--- src/rtl/lix_pipe_pkg.sv ---
// Shared definitions for the lix_pipe_arb block: round-robin pick helper,
// tag width helper and perf counter width.
package lix_pipe_pkg;

    // Widest requester vector the pick helper handles (NREQ must stay below it)
    localparam int RR_MAX   = 64;
    // Width of every performance counter
    localparam int PERF_W   = 32;
    // Default requester count
    localparam int NREQ_DEF = 3;

    // Tag width needed to name one of n requesters
    function automatic int tag_width(input int n);
        return (n <= 2) ? 1 : $clog2(n);
    endfunction

    // Round-robin pick: first set bit of req at or after ptr, wrapping at n.
    // Returns a one-hot vector, or zero when no request is set.
    function automatic logic [RR_MAX-1:0] rr_pick(input logic [RR_MAX-1:0] req,
                                                  input int unsigned       ptr,
                                                  input int unsigned       n);
        logic [RR_MAX-1:0] g;
        logic              found;
        int unsigned       idx;
        g     = '0;
        found = 1'b0;
        for (int unsigned k = 0; k < RR_MAX; k++) begin
            if (k < n && !found) begin
                idx = ptr + k;
                if (idx >= n) idx = idx - n;
                if (req[idx]) begin
                    g[idx] = 1'b1;
                    found  = 1'b1;
                end
            end
        end
        return g;
    endfunction

endpackage

--- src/rtl/lix_tag_pipe.sv ---
// LAT-deep {tv, tag} shift register mirroring the shared data pipeline.
// Advances only with en_i; async clear on rst_i, sync clear on flush_i.
module lix_tag_pipe #(
    parameter int LAT  = 2,
    parameter int TAGW = 2
) (
    input  logic            clk_i,
    input  logic            rst_i,
    input  logic            flush_i,
    input  logic            en_i,
    input  logic            tv_i,
    input  logic [TAGW-1:0] tag_i,
    output logic            tv_o,
    output logic [TAGW-1:0] tag_o
);

    logic [LAT-1:0]  r_tv;
    logic [TAGW-1:0] r_tag [LAT];

    // Shift owner tags in lock-step with the data pipeline
    always_ff @(posedge clk_i or posedge rst_i) begin
        if (rst_i) begin
            r_tv <= '0;
            for (int k = 0; k < LAT; k++) r_tag[k] <= '0;
        end else if (flush_i) begin
            r_tv <= '0;
            for (int k = 0; k < LAT; k++) r_tag[k] <= '0;
        end else if (en_i) begin
            r_tv[0]  <= tv_i;
            r_tag[0] <= tag_i;
            for (int k = 1; k < LAT; k++) begin
                r_tv[k]  <= r_tv[k-1];
                r_tag[k] <= r_tag[k-1];
            end
        end
    end

    assign tv_o  = r_tv[LAT-1];
    assign tag_o = r_tag[LAT-1];

endmodule

--- src/rtl/lix_pipe_arb.sv ---
// Round-robin arbiter and stall controller sharing one LAT-stage pipeline
// between NREQ requesters. Each in-flight item carries its owner in a
// mirrored tag pipe; the whole pipeline stalls while the owner of the output
// item is not ready.
// Optional macro LIX_PIPE_ARB_PERF_EN adds stall and per-requester grant
// counters (saturating, cleared by flush_i).
//
// Handshake: a request moves when req_vld_i[r] and req_rdy_o[r] are both 1;
// a response moves when rsp_vld_o[r] and rsp_rdy_i[r] are both 1. req_rdy_o
// and rsp_vld_o are each one-hot or zero, and are forced to zero in flush.
module lix_pipe_arb
    import lix_pipe_pkg::*;
#(
    parameter int NREQ = NREQ_DEF,
    parameter int LAT  = 2,
    parameter int W    = 32
) (
    input  logic              clk_i,
    input  logic              rst_i,
    input  logic              flush_i,
    input  logic [NREQ-1:0]   req_vld_i,
    input  logic [NREQ*W-1:0] req_dat_i,
    output logic [NREQ-1:0]   req_rdy_o,
    output logic              pipe_vld_o,
    output logic              pipe_en_o,
    output logic [W-1:0]      pipe_x_o,
    input  logic              pipe_vld_i,
    input  logic [W-1:0]      pipe_z_i,
    output logic [NREQ-1:0]   rsp_vld_o,
    output logic [W-1:0]      rsp_dat_o,
`ifdef LIX_PIPE_ARB_PERF_EN
    output logic [PERF_W-1:0]      stall_cnt_o,
    output logic [NREQ*PERF_W-1:0] gnt_cnt_o,
`endif
    input  logic [NREQ-1:0]   rsp_rdy_i
);

    localparam int TAGW = tag_width(NREQ);

    logic [TAGW-1:0]   r_ptr;
    logic [RR_MAX-1:0] w_req_ext;
    logic [RR_MAX-1:0] w_pick;
    logic              w_pick_hi;
    logic [NREQ-1:0]   w_gnt;
    logic              w_gnt_any;
    logic [TAGW-1:0]   w_gnt_idx;
    logic [W-1:0]      w_x;
    logic              w_tv_out;
    logic [TAGW-1:0]   w_tag_out;
    logic              w_out_busy;
    logic              w_own_rdy;
    logic              w_en;
    logic [NREQ-1:0]   w_rsp_vld;

    // Widen the request vector for the shared pick helper
    always_comb begin
        w_req_ext = '0;
        w_req_ext[NREQ-1:0] = req_vld_i;
    end

    assign w_pick    = rr_pick(w_req_ext, 32'(r_ptr), NREQ);
    // A pick outside the requester range is never a grant
    assign w_pick_hi = |w_pick[RR_MAX-1:NREQ];

    // Output item owner and its readiness; a tag beyond NREQ never matches
    assign w_out_busy = w_tv_out & pipe_vld_i;
    always_comb begin
        w_own_rdy = 1'b0;
        for (int r = 0; r < NREQ; r++)
            if (w_tag_out == TAGW'(r)) w_own_rdy = rsp_rdy_i[r];
    end

    // Advance unless the owned output item is blocked; flush always advances
    assign w_en = ~rst_i & (flush_i | ~(w_out_busy & ~w_own_rdy));

    // Grant only while advancing and not flushing
    assign w_gnt     = (w_en && !flush_i && !w_pick_hi) ? w_pick[NREQ-1:0] : '0;
    assign w_gnt_any = |w_gnt;

    // Encode the one-hot grant and select the granted data
    always_comb begin
        w_gnt_idx = '0;
        w_x       = '0;
        for (int r = 0; r < NREQ; r++) begin
            if (w_gnt[r]) begin
                w_gnt_idx = TAGW'(r);
                w_x       = req_dat_i[r*W +: W];
            end
        end
    end

    // Route the output item to its owner; flush suppresses it
    always_comb begin
        w_rsp_vld = '0;
        for (int r = 0; r < NREQ; r++)
            if (w_out_busy && !flush_i && !rst_i && w_tag_out == TAGW'(r))
                w_rsp_vld[r] = 1'b1;
    end

    // Rotate the search start to just past the last granted requester
    always_ff @(posedge clk_i or posedge rst_i) begin
        if (rst_i) begin
            r_ptr <= '0;
        end else if (w_gnt_any) begin
            r_ptr <= (w_gnt_idx == TAGW'(NREQ-1)) ? '0 : w_gnt_idx + 1'b1;
        end
    end

    lix_tag_pipe #(
        .LAT  (LAT),
        .TAGW (TAGW)
    ) u_tag_pipe (
        .clk_i   (clk_i),
        .rst_i   (rst_i),
        .flush_i (flush_i),
        .en_i    (w_en),
        .tv_i    (w_gnt_any),
        .tag_i   (w_gnt_idx),
        .tv_o    (w_tv_out),
        .tag_o   (w_tag_out)
    );

    assign req_rdy_o  = w_gnt;
    assign pipe_vld_o = w_gnt_any;
    assign pipe_en_o  = w_en;
    assign pipe_x_o   = w_x;
    assign rsp_vld_o  = w_rsp_vld;
    assign rsp_dat_o  = (|w_rsp_vld) ? pipe_z_i : '0;

`ifdef LIX_PIPE_ARB_PERF_EN
    logic [PERF_W-1:0] r_stall_cnt;
    logic [PERF_W-1:0] r_gnt_cnt [NREQ];

    // Count stalled cycles, saturating
    always_ff @(posedge clk_i or posedge rst_i) begin
        if (rst_i) begin
            r_stall_cnt <= '0;
        end else if (flush_i) begin
            r_stall_cnt <= '0;
        end else if (!w_en && r_stall_cnt != '1) begin
            r_stall_cnt <= r_stall_cnt + 1'b1;
        end
    end

    // Count grants per requester, saturating
    always_ff @(posedge clk_i or posedge rst_i) begin
        if (rst_i) begin
            for (int r = 0; r < NREQ; r++) r_gnt_cnt[r] <= '0;
        end else if (flush_i) begin
            for (int r = 0; r < NREQ; r++) r_gnt_cnt[r] <= '0;
        end else begin
            for (int r = 0; r < NREQ; r++)
                if (w_gnt[r] && r_gnt_cnt[r] != '1) r_gnt_cnt[r] <= r_gnt_cnt[r] + 1'b1;
        end
    end

    assign stall_cnt_o = r_stall_cnt;
    for (genvar r = 0; r < NREQ; r++) begin : g_gnt_out
        assign gnt_cnt_o[r*PERF_W +: PERF_W] = r_gnt_cnt[r];
    end
`endif

endmodule
--- config.mk ---
export PLATFORM = ihp-sg13g2
export DESIGN_NAME = lix_pipe_arb
export DESIGN_NICKNAME = d
export VERILOG_FILES = /design/src/rtl/lix_pipe_pkg.sv /design/src/rtl/lix_tag_pipe.sv /design/src/rtl/lix_pipe_arb.sv
export SDC_FILE = /design/constraint.sdc
export NUM_CORES = 1
export LEC_CHECK = 0
export BUFFER_PORTS_ARGS = -buffer_cell sg13g2_buf_1
export CAP_MARGIN = 20
export CORE_AREA = 20 20 100 103
export DETAILED_ROUTE_END_ITERATION = 8
export DIE_AREA = 0 0 120 123
export GPL_TIMING_DRIVEN = 0
export HOLD_SLACK_MARGIN = 0.12
export PLACE_DENSITY = 0.95
export SLEW_MARGIN = 30
export SYNTH_ARGS = -nofsm -noshare
export SYNTH_HDL_FRONTEND = slang
export SYNTH_SLANG_ARGS = --single-unit
--- constraint.sdc ---
create_clock -name clk_i -period 3.3 [get_ports clk_i]
set_clock_uncertainty 0.15 [all_clocks]
set_input_delay 0.165 -clock clk_i [delete_from_list [all_inputs] [get_ports clk_i]]
set_output_delay 0.165 -clock clk_i [all_outputs]
set_load 0.02 [all_outputs]
# After elaboration in Yosys (flattened, before gate mapping)

Cells that the tools add are included.

Register bits: 8
Bits in latches: 0
Bits in writable memories: 0
Memory bits (read-only): 0
Memories: 0

Add/subtract/negate cells: 6
Multiply operators: 0
Div/mod/pow operators: 0
Order comparisons: 9
Equal/unequal tests: 3
Shifts and indexed selects: 0
Mux-type cells: 43
Bitwise gates (word level): 9
Reductions and logical operators: 18

Operators by type and width:

| cell                  | number |
|---|---|
| $mux W64              | 5 |
| $mux W32              | 9 |
| $or A64 B64 Y64       | 2 |
| $ge A32 B1 Y1 const B | 3 |
| $lt A32 B7 Y1 const B | 3 |
| $reduce_or A61 Y1     | 1 |
| $bmux W1 S6           | 3 |
| $demux W1 S6          | 3 |
| $mux W1               | 16 |
| $logic_and A1 B1 Y1   | 10 |
| $mux W2               | 4 |
| $mux W4               | 2 |
| $sub A3 B2 Y4 const B | 2 |
| $ge A3 B2 Y1 const B  | 2 |
| $reduce_or A3 Y1      | 2 |
| $eq A2 B2 Y1 const B  | 2 |
| $add A2 B1 Y3 const B | 1 |
| $add A2 B2 Y3 const B | 1 |
| $and A1 B1 Y1         | 3 |
| $logic_not A1 Y1      | 3 |
| $mux W3               | 1 |
| $not A1 Y1            | 3 |
| $sub A2 B2 Y3 const B | 1 |
| $add A2 B1 Y2 const B | 1 |
| 5 further kinds       | 5 |

# Longest topological paths before layout

Gate-level depths: netlist (run 1).

Depth in word-level cells: 26
Depth in mapped cells: 8
Gate-level depth less buffers: 5

# Modules after synthesis

From an unflattened synthesis (run 1), not the netlist that was laid out.

Cells, all modules: 210
Area total of the unflattened synthesis: 2299.4 µm²

By module, submodules not included:

| module       | times used | cells each | area an instance (µm²) |
|---|---|---|---|
| lix_pipe_arb | 1          | 182        | 1809.6 |
| lix_tag_pipe | 1          | 28         | 489.9 |

# Least setup slack after synthesis (run 1)

Ideal clock, no wire load.

Kind: flip-flop to output port
Start: register u_tag_pipe.r_tag, in the netlist u_tag_pipe.tag_o[0]
End: output port pipe_x_o[25]
Data arrival time: 1145 ps
Required time: 2985 ps
Setup slack: 1840 ps
Cell stages (with the launch flop): 9
Buffers on the path: 3
Cell sequence: dfrbpq_1 > mux2_2 > a221oi_1 > buf_4 > nor3_1 > buf_4 > buf_4 > a22oi_1 > nand2_1

RTL lines:

| element                             | RTL line           | RTL |
|---|---|---|
| from (decl)                         | lix_tag_pipe.sv:18 | `logic [TAGW-1:0] r_tag [LAT];` |
| from (signal, indexed assignment)   | lix_tag_pipe.sv:33 | `r_tag[k] <= r_tag[k-1];` |
| $logic_not A2 Y1                    | lix_pipe_arb.sv:70 | `if (w_tag_out == TAGW'(r)) w_own_rdy = rsp_rdy_i[r];` |
| $mux W1 (2 in series)               | lix_pipe_arb.sv:70 |  |
| $mux W1 *                           | lix_pipe_arb.sv:70 |  |
| $not A1 Y1 *                        | lix_pipe_arb.sv:74 | `assign w_en = ~rst_i & (flush_i \| ~(w_out_busy & ~w_own_rdy));` |
| $and A1 B1 Y1 *                     | lix_pipe_arb.sv:74 |  |
| $not A1 Y1 *                        | lix_pipe_arb.sv:74 |  |
| $or A1 B1 Y1 *                      | lix_pipe_arb.sv:74 |  |
| $and A1 B1 Y1 *                     | lix_pipe_arb.sv:74 |  |
| $logic_and A1 B1 Y1 * (2 in series) | lix_pipe_arb.sv:77 | `assign w_gnt = (w_en && !flush_i && !w_pick_hi) ? w_pick[NREQ-1:0] : '0;` |
| $mux W3 *                           | lix_pipe_arb.sv:77 |  |
| net req_rdy_o[1]                    | lix_pipe_arb.sv:23 | `output logic [NREQ-1:0] req_rdy_o,` |
| $mux W32 * (2 in series)            | lix_pipe_arb.sv:85 | `if (w_gnt[r]) begin` |
| to (decl)                           | lix_pipe_arb.sv:26 | `output logic [W-1:0] pipe_x_o,` |

Mark *: on every way through the listed nets, which the timed path passes. The rest lies on a longest branch.

# Worst setup path after layout (run 1)

Start: input port flush_i
End: output port pipe_x_o[29]

Cells in the longest elaborated chain, start to end: 8

RTL lines:

| element                             | RTL line           | RTL |
|---|---|---|
| from (decl)                         | lix_pipe_arb.sv:20 | `input logic flush_i,` |
| $or A1 B1 Y1                        | lix_pipe_arb.sv:74 |  |
| $and A1 B1 Y1                       | lix_pipe_arb.sv:74 |  |
| $logic_and A1 B1 Y1 * (2 in series) | lix_pipe_arb.sv:77 |  |
| $mux W3 *                           | lix_pipe_arb.sv:77 |  |
| $mux W32 (2 in series)              | lix_pipe_arb.sv:85 |  |
| $mux W32 *                          | lix_pipe_arb.sv:85 |  |

Every way passes the cells marked *; elsewhere a longest branch is shown, timed or not.

==> summary.md, run 1 <==
| Metric | Value |
|---|---|
| Most frequent CP cell | `buf_1` |
| Final period util | `0.676` |
| CTS Buffer Depth | `2` |
| Die Height | `123 um` |
| Post-DP HPWL | `9960 um` |
| Placed Instances | `423` |
| Max-fanout violation count | `0` |
| HP Start | `u_tag_pipe.r_tag[2]` |
| Cells after Synth | `200` |
| CTS clock-pin slew for the worst setup and hold paths | `0.03 ns` |
| Resized Gates After CTS | `0` |
| Drt first-iter violations | `92` |
| Leakage | `0.172 uW` |
| CP Buf/Inv Count | `8` |
| Die area | `0.0148 sq mm` |
| Final Hold Viols | `0` |
| Compound-gate portion of the synthesized area | `0.246` |
| RSZ-0062 raised after global routing | `false` |
| Syn_nets | `338` |
| Endpoints failing setup | `0` |
| Mux cell area share after synthesis | `0.00924` |
| Antenna Violating Nets Remaining | `0` |
| Largest family of logic cells by synthesized area | `simple AND/OR/NAND/NOR gates` |
| Fmax | `0.448 GHz` |
| Tapcells | `0` |
| Antenna violations before repair | `0` |
| Clock latency on the worst-skew pair | `0.16 ns` |
| Critical Path Source | `flush_i` |
| Final wirelength | `10,700 um` |
| I/O Pins | `210` |
| Sink Count | `8` |
| Hold-fix buffers, CTS | `1` |
| Number of nets in the layout | `568` |
| Hold WC Path Type | `reg2reg` |
| CP max stage delay | `0.35 ns` |
| Worst slew margin | `0.906` |
| Design Power | `436 uW` |
| CP startpoint kind | `primary input` |
| P per Cell Area | `113 mW/mm^2` |
| CP arrival | `1.92 ns` |
| X dimension of the die | `120 um` |
| Vias in the first global route | `1,992` |
| Area after DPL | `0.00378 sq mm` |
| Via count | `2,118` |
| Synth unique cells | `22` |
| First-pass GRT wire length | `14,900 um` |
| Diode count | `0` |
| Fin area | `0.00385 sq mm` |
| WP data required | `2.98 ns` |
| Initial Util | `0.342` |
| Port bufs | `209` |
| Final GP Congestion | `0.628` |
| Row count | `21` |
| P&R area growth vs syn | `78.0%` |
| GR Overflow Total | `0` |
| Share of cells above drive strength 1 | `0.0374` |
| CTS Buf Count | `3` |
| GRT Total Usage | `0.0933` |
| Register bit count reported by yosys | `8` |
| Total core area | `0.00633 sq mm` |
| Crit path max fanout | `8` |
| Measured slew at the worst slew-check pin | `0.235 ns` |
| Setup bufs post-CTS | `0` |
| Number of remaining DRC errors | `0` |
| Largest net degree at the start of global routing | `11` |
| CP max stage cell | `dlygate4sd3_1` |
| Seq/Total Area, Yosys | `0.181` |
| Average wire per standard cell | `25.0 um` |
| Pre-Repair DR Iteration Count | `4` |
| Maxcap violations | `0` |
| Finished Layout Cells | `428` |
| Critical R2R Launch | `u_tag_pipe.tag_o[1]` |
| CTS tree | `built` |
| Crit Path Class | `in2out` |
| Post-Syn Area | `0.00216 sq mm` |
| Via/cell ratio | `4.95` |
| Crit. End Element | `output pin` |
| Worst path cell trace | `dlygate4sd3_1 > buf_1 > nand3b_1 > a221oi_1 > buf_4 > nor3_1 > buf_4 > buf_1 > buf_4 > buf_1 > a22oi_1 > nand2_1 > buf_1` |
| Max H-tree Level | `1` |
| Syn Area/Cell | `10.8 sq um` |
| Synthesis warning total | `1` |
| Maximum VDD drop | `3.26 mV` |
| Fin crit period | `2.23 ns` |
| Setup TNS | `0 ns` |
| Outcome | `completed` |
| Slew Limit Fails | `0` |
| CP delay by family, top | `buffers and inverters` |
| Xor/xnor share of the synthesized area | `0` |
| Hold WS | `0.151 ns` |
| Simple-gate share of the synthesized area | `0.464` |
| Root buf cell | `buf_4` |
-- sequential cells by signal (all words and copies together) (netlist names) --
register and count:
r_ptr 2, u_tag_pipe.r_tv 2, u_tag_pipe.tag_o 2, u_tag_pipe.r_tag 2
-- logic make-up (layout without fill, tap and decap cells) --
kind of cell,Yosys count,count (layout)
flops,8,8
compound gates,49,49
buf+inv,18,246
mux,1,1
simple gates,124,124
-- cell type report --
| type | instances | area, sq um |
|---|---|---|
| clock buffers | 3 | 43.5 |
| inverters | 3 | 16.3 |
| multi-input cells | 174 | 1550 |
| fillers | 381 | 2480 |
| repair buffers | 225 | 1640 |
| flip-flops and latches | 8 | 392 |
| plain buffers | 15 | 200 |
-- cells in the mapped netlist --
cell	number	share of area
nand2_1	71	0.24
buf_1	4	0.013
nor3_1	5	0.021
or3_1	1	0.0059
buf_8	3	0.033
o21ai_1	4	0.017
inv_1	3	0.0076
a21oi_1	6	0.025
a221oi_1	2	0.013
a22oi_1	32	0.16
a21o_1	5	0.029
nor3_2	1	0.0076
nand3_1	2	0.0084
mux2_2	1	0.0092
and2_1	32	0.13
nor2b_1	1	0.0042
buf_2	3	0.013
buf_4	5	0.034
dfrbpq_1	8	0.18
nand3b_1	2	0.012
nor2_1	7	0.024
nand2b_1	2	0.0084
-- cell usage in the layout, fill, tap and decap left out --
master           n
buf_1          228
nand2_1         71
and2_1          32
a22oi_1         32
buf_4            8
dfrbpq_1         8
nor2_1           7
a21oi_1          6
nor3_1           5
a21o_1           5
o21ai_1          4
inv_1            3
buf_2            3
buf_8            3
nand3b_1         2
a221oi_1         2
nand3_1          2
nand2b_1         2
nor2b_1          1
mux2_2           1
nor3_2           1
or3_1            1
dlygate4sd3_1    1
-- routing by layer --
metal,routed length (um),GRT usage
Metal2,5670,0.244
Metal3,4720,0.138
Metal4,295,0.00314
Metal5,0,0
-- per-stage QoR --
step	util	setup WS, ns
after floorplan	-	1.84
after global placement	0.581	1.66
after detailed placement	0.598	1.38
after CTS	0.607	1.03
after global routing	0.608	0.921
final	0.608	1.07
-- worst paths after layout --
kind                                       end  slack (ns)  depth (start not counted)
min in group asynchronous             r_ptr[1]        0.31                          2
max in group asynchronous  u_tag_pipe.r_tag[2]        2.67                          2
hold reg to reg            u_tag_pipe.tag_o[0]        0.15                          2
setup reg to reg           u_tag_pipe.r_tag[2]        1.62                          9
hold / removal             u_tag_pipe.tag_o[0]        0.15                          2
setup / recovery                  pipe_x_o[29]        1.07                         13
-- power breakdown --
group | internal, uW | total, uW | switching, uW
Combinational | 94.6 | 212 | 118
Clock | 33.2 | 53.4 | 20.1
Sequential | 158 | 170 | 12.4
-- worst reg2reg max path, stage delays in order (launching register included) --
cell	delay, ns
dfrbpq_1	0.23
nor2b_1	0.16
a221oi_1	0.11
buf_4	0.11
nor3_1	0.11
buf_4	0.12
buf_1	0.16
buf_4	0.14
buf_1	0.16
a21o_1	0.11
Note: power is estimated with default switching activity, not from simulation.
==> run 2: changes to the inputs <==
--- a/config.mk
+++ b/config.mk
@@ -5,14 +5,15 @@
 export SDC_FILE = /design/constraint.sdc
 export NUM_CORES = 1
 export LEC_CHECK = 0
+export ABC_AREA = 1
 export BUFFER_PORTS_ARGS = -buffer_cell sg13g2_buf_1
 export CAP_MARGIN = 20
-export CORE_AREA = 20 20 100 103
+export CORE_AREA = 20 20 113 116
 export DETAILED_ROUTE_END_ITERATION = 8
-export DIE_AREA = 0 0 120 123
+export DIE_AREA = 0 0 133 136
 export GPL_TIMING_DRIVEN = 0
 export HOLD_SLACK_MARGIN = 0.12
-export PLACE_DENSITY = 0.95
+export PLACE_DENSITY = 0.89
 export SLEW_MARGIN = 30
 export SYNTH_ARGS = -nofsm -noshare
 export SYNTH_HDL_FRONTEND = slang
==> constraint.sdc (replaced) <==
create_clock -name clk_i -period 2 [get_ports clk_i]
set_clock_uncertainty 0.15 [all_clocks]
set_input_delay 0.1 -clock clk_i [delete_from_list [all_inputs] [get_ports clk_i]]
set_output_delay 0.1 -clock clk_i [all_outputs]
set_load 0.02 [all_outputs]
==> summary.md, run 2 <==
| Metric | Value |
|---|---|
| Outcome | `completed` |
| CTS Buf Count | `3 (unchanged)` |
| Metal3 WL | `6180 um (+31%)` |
| Measured slew at the worst slew-check pin | `0.214 ns (-0.0211 ns)` |
| Synth unique cells | `21 (-4.5%)` |
| Cells after Synth | `261 (+31%)` |
| Drt first-iter violations | `135 (+47%)` |
| I/O Pins | `210 (unchanged)` |
| Vias in the first global route | `2,266 (+14%)` |
| First-pass GRT wire length | `16,900 um (+13%)` |
| Crit path max fanout | `4 (-4)` |
| Worst path cell trace | `inv_4 > nand2_2 > nor2b_2 > nor2_1 > nand2_2 > nand2_1 > inv_1 > nor2_1 > dlygate4sd3_1 > nand2_1 > o21ai_1 > dlygate4sd3_1` |
| Fin crit period | `1.85 ns` |
| CP max stage cell | `dlygate4sd3_1` |
| Register bit count reported by yosys | `8 (unchanged)` |
| Total core area | `0.00840 sq mm (+33%)` |
| Setup TNS | `0 ns (unchanged)` |
| Fmax | `0.540 GHz` |
| Most frequent cell after synthesis | `nand2_1` |
| Endpoints failing setup | `0 (unchanged)` |
| CTS tree | `built` |
| Via/cell ratio | `4.91 (-0.78%)` |
| Design Power | `1090 uW (+150%)` |
| Number of remaining DRC errors | `0 (unchanged)` |
| Post-Syn Area | `0.00277 sq mm (+28%)` |
| Initial Util | `0.329 (-0.0124)` |
| Max-fanout violation count | `0 (unchanged)` |
| Setup bufs post-CTS | `0 (unchanged)` |
| Crit. End Element | `flip-flop` |
| Tapcells | `0 (unchanged)` |
| Share of the synthesized area in the top cell type | `0.207 (-0.0314)` |
| Synth area leaders | `nand2_1 21%, nand2_2 15%, dfrbpq_1 14%` |
| WP data required | `1.90 ns (-1.08 ns)` |
| Final GP Congestion | `0.649 (+3.5%)` |
| CP max stage delay | `0.41 ns (+0.06 ns)` |
| Syn_nets | `399 (+18%)` |
| Port bufs | `209 (unchanged)` |
| CP Buf/Inv Count | `4 (-4)` |
| Antenna violations before repair | `0 (unchanged)` |
| GRT Total Usage | `0.0863 (-0.00708)` |
| Top cells by count, synth | `79 x nand2_1, 40 x nand3_1, 37 x nand2_2` |
| Final wirelength | `11,900 um (+12%)` |
| Synthesis warning total | `1 (unchanged)` |
| Die area | `0.0181 sq mm (+23%)` |
| GR Overflow Total | `0 (unchanged)` |
| CP delay by family, top | `buffers and inverters` |
| CP arrival | `1.75 ns (-0.17 ns)` |
| CTS clock-pin slew for the worst setup and hold paths | `0.04 ns (about the same)` |
| Final Hold Viols | `0 (unchanged)` |
| Commonest non-fill, non-tap cell in the layout | `buf_1` |
| Crit Path Class | `reg2reg` |
| Pre-Repair DR Iteration Count | `4 (unchanged)` |
| RSZ-0062 raised after global routing | `false` |
| Post-synth top flop | `dfrbpq_1` |
| Clock latency on the worst-skew pair | `0.16 ns (about the same)` |
| Largest net degree at the start of global routing | `11 (unchanged)` |
| Slew Limit Fails | `0 (unchanged)` |
| Maxcap violations | `0 (unchanged)` |
| CP startpoint kind | `flip-flop` |
| Worst slew margin | `0.915 (+0.00841)` |
| Diode count | `0 (unchanged)` |
| Wl on Metal2 | `5410 um (-4.7%)` |
| Hold WC Path Type | `reg2reg` |
| Share of cells above drive strength 1 | `0.137 (+0.0996)` |
| CTS Buffer Depth | `2 (unchanged)` |
| Average wire per standard cell | `24.4 um (-2.4%)` |
| Leakage | `0.279 uW (+62%)` |
| Syn Area/Cell | `10.6 sq um (-1.9%)` |
| Sink Count | `8 (unchanged)` |
| Post-DP HPWL | `11,000 um (+10%)` |
| Antenna Violating Nets Remaining | `0 (unchanged)` |
| Root buf cell | `buf_4` |
| Metal4 WL | `327 um (+11%)` |
| P per Cell Area | `243 mW/mm^2 (+110%)` |
| Most frequent cells in the layout | `221 x buf_1, 79 x nand2_1, 40 x nand3_1, 37 x nand2_2, 33 x nor2b_1` |
| Number of nets in the layout | `629 (+11%)` |
| P&R area growth vs syn | `61.9%` |
| Row count | `24 (+14%)` |
| Max H-tree Level | `1 (unchanged)` |
| X dimension of the die | `133 um (+11%)` |
| Via count | `2,401 (+13%)` |
| Seq/Total Area, Yosys | `0.142 (-0.0398)` |
| Final period util | `0.926` |
| Maximum VDD drop | `4.97 mV (+52%)` |
| Die Height | `136 um (+11%)` |
| Synth area leader | `nand2_1` |
run 2: changes by cell type in the layout (fill, tap and decap cells not counted), moves of 7 or more:
cell / previous run / this run
a22oi_1: 32 / 0
and2_1: 32 / 0
buf_1: 228 / 221
inv_1: 3 / 13
nand2_1: 71 / 79
nand2_2: 0 / 37
nand3_1: 2 / 40
nor2b_1: 1 / 33
run 2: layout make-up:
cell class / count / area, sq um
Multi-Input combinational cell: 219 / 1910
Inverter: 21 / 154
Timing Repair Buffer: 225 / 1670
Fill cell: 489 / 3920
Buffer: 13 / 307
Sequential cell: 8 / 392
Clock buffer: 3 / 43.5
run 2: power by group:
part | internal (uW) | switching, uW
Sequential | 276 | 25.6
Combinational | 293 | 405
Clock | 54.8 | 34.9
Total | 623 | 466
run 2: timing repair:
item	4_1_cts	5_1_grt
hold endpoints to repair	8	0
gates resized for setup	0	5
endpoints found under the setup margin	0	24
hold buffers	3	0
run 2: per-stage QoR:
step	instance area (sq um)	util	std cells	worst slack [ns]	hold slack (ns)
2_1_floorplan	2770	-	261	0.742	0.101
3_3_place_gp	4280	0.510	470	0.533	0.133
3_5_place_dp	4370	0.520	482	0.167	0.138
4_1_cts	4460	0.531	488	0.0627	0.159
5_1_grt	4480	0.533	489	0.00430	0.172
6_report	4480	0.533	489	0.147	0.159
run 2: path summary, 6_finish.rpt:
check | start | depth (start not counted) | slack [ns] | end
min reg2reg | u_tag_pipe.r_tag[3] | 2 | 0.16 | u_tag_pipe.tag_o[1]
min | u_tag_pipe.r_tag[3] | 2 | 0.16 | u_tag_pipe.tag_o[1]
max | u_tag_pipe.tag_o[0] | 12 | 0.15 | u_tag_pipe.r_tv[1]
max reg2reg | u_tag_pipe.tag_o[0] | 12 | 0.15 | u_tag_pipe.r_tv[1]
min in group asynchronous | rst_i | 3 | 0.25 | u_tag_pipe.r_tag[3]
max in group asynchronous | rst_i | 3 | 1.27 | u_tag_pipe.r_tv[0]
run 2: worst min-delay path, stage by stage (launching register included):
cell and delay, ns:
dfrbpq_1 0.18, nand2_1 0.04, o21ai_1 0.04
run 2: cell families (layout without fill, tap and decap cells):
group	count (synthesis)	after routing	synth area share
AO/OA/AOI/OAI	10	10	0.0354
flip-flops	8	8	0.142
buffers and inverters	34	262	0.167
AND/OR/NAND/NOR	209	209	0.656
run 2: metal layers:
| layer | share of wire | global-route usage |
|---|---|---|
| Metal5 | 0 | 0 |
| Metal4 | 0.027 | 0.00378 |
| Metal3 | 0.52 | 0.148 |
| Metal2 | 0.45 | 0.201 |
==> run 3: changes to the inputs <==
--- a/config.mk
+++ b/config.mk
@@ -13,7 +13,7 @@
 export DIE_AREA = 0 0 133 136
 export GPL_TIMING_DRIVEN = 0
 export HOLD_SLACK_MARGIN = 0.12
-export PLACE_DENSITY = 0.89
+export PLACE_DENSITY = 0.8
 export SLEW_MARGIN = 30
 export SYNTH_ARGS = -nofsm -noshare
 export SYNTH_HDL_FRONTEND = slang
==> constraint.sdc (replaced) <==
create_clock -name clk_i -period 2 [get_ports clk_i]
set_clock_uncertainty 0.15 [all_clocks]
set_input_delay 0.1 -clock clk_i [delete_from_list [all_inputs] [get_ports clk_i]]
set_output_delay 0.1 -clock clk_i [all_outputs]
set_load 0.01 [all_outputs]
==> summary.md, run 3 (synthesized netlist as in run 2, its figures left out) <==
| Metric | Value |
|---|---|
| Fmax | `0.534 GHz (-1.0%)` |
| Outcome | `completed` |
| WP data required | `1.75 ns (-0.15 ns)` |
| Tapcells | `0 (unchanged)` |
| Crit path max fanout | `8 (+4)` |
| CTS Buffer Depth | `2 (unchanged)` |
| HP Start | `u_tag_pipe.r_tv[1]` |
| Worst Reg-to-Reg Cells | `10 (-2)` |
| CP max stage delay | `0.35 ns (-0.06 ns)` |
| Final period util | `0.936 (+0.00953)` |
| I/O Pins | `210 (unchanged)` |
| Die area | `0.0181 sq mm (unchanged)` |
| Crit Path Class | `in2out` |
| P per Cell Area | `227 mW/mm^2 (-6.5%)` |
| Hold depth | `2 (unchanged)` |
| CTS Buf Count | `3 (unchanged)` |
| Worst R2R Setup Slack | `0.46 ns (+0.31 ns)` |
| Final wirelength | `11,600 um (-2.7%)` |
| RSZ-0062 raised after global routing | `false` |
| Vias in the first global route | `2,240 (-1.1%)` |
| Maximum VDD drop | `4.01 mV (-19%)` |
| Total core area | `0.00840 sq mm (unchanged)` |
| Endpoints failing setup | `0 (unchanged)` |
| CTS clock-pin slew for the worst setup and hold paths | `0.03 ns (about the same)` |
| Max H-tree Level | `1 (unchanged)` |
| Slew Limit Fails | `0 (unchanged)` |
| CP arrival | `1.62 ns (-0.13 ns)` |
| Antenna violations before repair | `0 (unchanged)` |
| Pre-Repair DR Iteration Count | `4 (unchanged)` |
| Port bufs | `209 (unchanged)` |
| Min-Delay Endpoint | `u_tag_pipe.r_tv[1]` |
| X dimension of the die | `133 um (unchanged)` |
| Critical R2R Capture | `u_tag_pipe.r_tag[2]` |
| P&R area growth vs syn | `61.5%` |
| Max-fanout violation count | `0 (unchanged)` |
| Share of cells above drive strength 1 | `0.135 (-0.00204)` |
| Measured slew at the worst slew-check pin | `0.198 ns (-0.0162 ns)` |
| Worst slew margin | `0.921 (+0.00645)` |
| Antenna Violating Nets Remaining | `0 (unchanged)` |
| CP max stage cell | `dlygate4sd3_1` |
| Critical R2R Launch | `u_tag_pipe.tag_o[0]` |
| Finished Layout Cells | `489 (unchanged)` |
| Post-DP HPWL | `10,700 um (-1.9%)` |
| First-pass GRT wire length | `16,500 um (-2.6%)` |
| Die Height | `136 um (unchanged)` |
| Clock latency on the worst-skew pair | `0.16 ns (about the same)` |
| Setup TNS | `0 ns (unchanged)` |
| Number of nets in the layout | `629 (unchanged)` |
| # fillers | `527 (+7.8%)` |
| Crit. End Element | `output pin` |
| Drt first-iter violations | `79 (-41%)` |
| Maxcap violations | `0 (unchanged)` |
| Most frequent cells in the layout | `223 x buf_1, 79 x nand2_1, 40 x nand3_1, 37 x nand2_2, 33 x nor2b_1` |
| Sink Count | `8 (unchanged)` |
| Average wire per standard cell | `23.7 um (-2.7%)` |
| Via count | `2,277 (-5.2%)` |
| Diode count | `0 (unchanged)` |
| CP delay by family, top | `buffers and inverters` |
| CTS tree | `built` |
| Number of remaining DRC errors | `0 (unchanged)` |
| Largest net degree at the start of global routing | `11 (unchanged)` |
| Hold WC Path Type | `reg2reg` |
| Placed Instances | `482 (unchanged)` |
| Worst path cell trace | `dlygate4sd3_1 > buf_1 > inv_1 > nand3_1 > nor2_1 > nand2_2 > nand3_1 > nor2b_2 > nand2_2 > inv_4 > buf_8 > buf_1 > nand2_1 > nand3_1 > buf_1` |
| Fin crit period | `1.87 ns (+0.0191 ns)` |
| Commonest non-fill, non-tap cell in the layout | `buf_1` |
| Final GP Congestion | `0.656 (+1.0%)` |
| Leakage | `0.271 uW (-2.8%)` |
| Final Hold Viols | `0 (unchanged)` |
| CP startpoint kind | `primary input` |
| FF+latch area | `392 sq um (unchanged)` |
| Multi-input gate area | `0.00191 sq mm (unchanged)` |
| Root buf cell | `buf_4` |
| CP Buf/Inv Count | `7 (+3)` |
| Via/cell ratio | `4.66 (-5.2%)` |
| GRT Total Usage | `0.0836 (-0.00268)` |
| GR Overflow Total | `0 (unchanged)` |
| Initial Util | `0.329 (unchanged)` |
| Row count | `24 (unchanged)` |
## run 3: metrics by stage
| stage | hold WS, ns | worst slack, ns | util | power (uW) | instance area [sq um] |
|---|---|---|---|---|---|
| 5_1_grt | 0.172 | 0.00534 | 0.532 | 1090 | 4470 |
| 6_report | 0.147 | 0.128 | 0.532 | 1020 | 4470 |
| 2_1_floorplan | 0.101 | 0.780 | - | 690 | 2770 |
| 4_1_cts | 0.148 | 0.0268 | 0.529 | 1020 | 4450 |
| 3_5_place_dp | 0.141 | 0.225 | 0.520 | 925 | 4370 |
| 3_3_place_gp | 0.129 | 0.553 | 0.510 | 894 | 4280 |
## run 3: how the worst max path moves through the flow
| stage | startpoint | to | slack (ns) | depth (start not counted) |
|---|---|---|---|---|
| 4_1_cts | flush_i | pipe_x_o[6] | 0.03 | 15 |
| 3_5_place_dp | rst_i | pipe_x_o[6] | 0.22 | 12 |
| 6_report | flush_i | pipe_x_o[13] | 0.13 | 15 |
| 2_1_floorplan | u_tag_pipe.tag_o[1] | pipe_x_o[23] | 0.78 | 11 |
| 3_3_place_gp | rst_i | pipe_x_o[13] | 0.55 | 10 |
| 5_1_grt | flush_i | pipe_x_o[6] | 0.005 | 15 |
## run 3: per-layer routing
layer	track usage	vias to the layer above	routed length, um
Metal5	0	-	0
Metal4	0	0	101
Metal3	0.138	32	5630
Metal2	0.205	970	5860
Metal1	-	1275	-
## run 3: final cells by class
type / instances / share of cell area
repair buffers: 225 / 0.371
clock buffers: 3 / 0.00974
plain buffers: 13 / 0.0686
flip-flops and latches: 8 / 0.0877
multi-input cells: 219 / 0.428
inverters: 21 / 0.0345
## run 3: power by group
part,total [uW],internal (uW),switching (uW)
clock network,88.7,54.7,33.8
logic,626,288,338
registers,301,276,25.7
## run 3: worst register-to-register path: stages (launching register included)
cell and delay (ns):
dfrbpq_1 0.22, nor3_1 0.15, nor2_1 0.08, nand2_2 0.04, nand3_1 0.15, inv_2 0.10
nand2_2 0.13, inv_8 0.07, buf_16 0.08, buf_2 0.14, a21o_1 0.11
## run 3: timing repair
| item | CTS | global route |
|---|---|---|
| hold buffers | 2 | 0 |
| endpoints found under the hold margin | 7 | 0 |
| resized for setup | 0 | 4 |
| setup endpoints to repair | 0 | 23 |
| setup buffers | 0 | 1 |
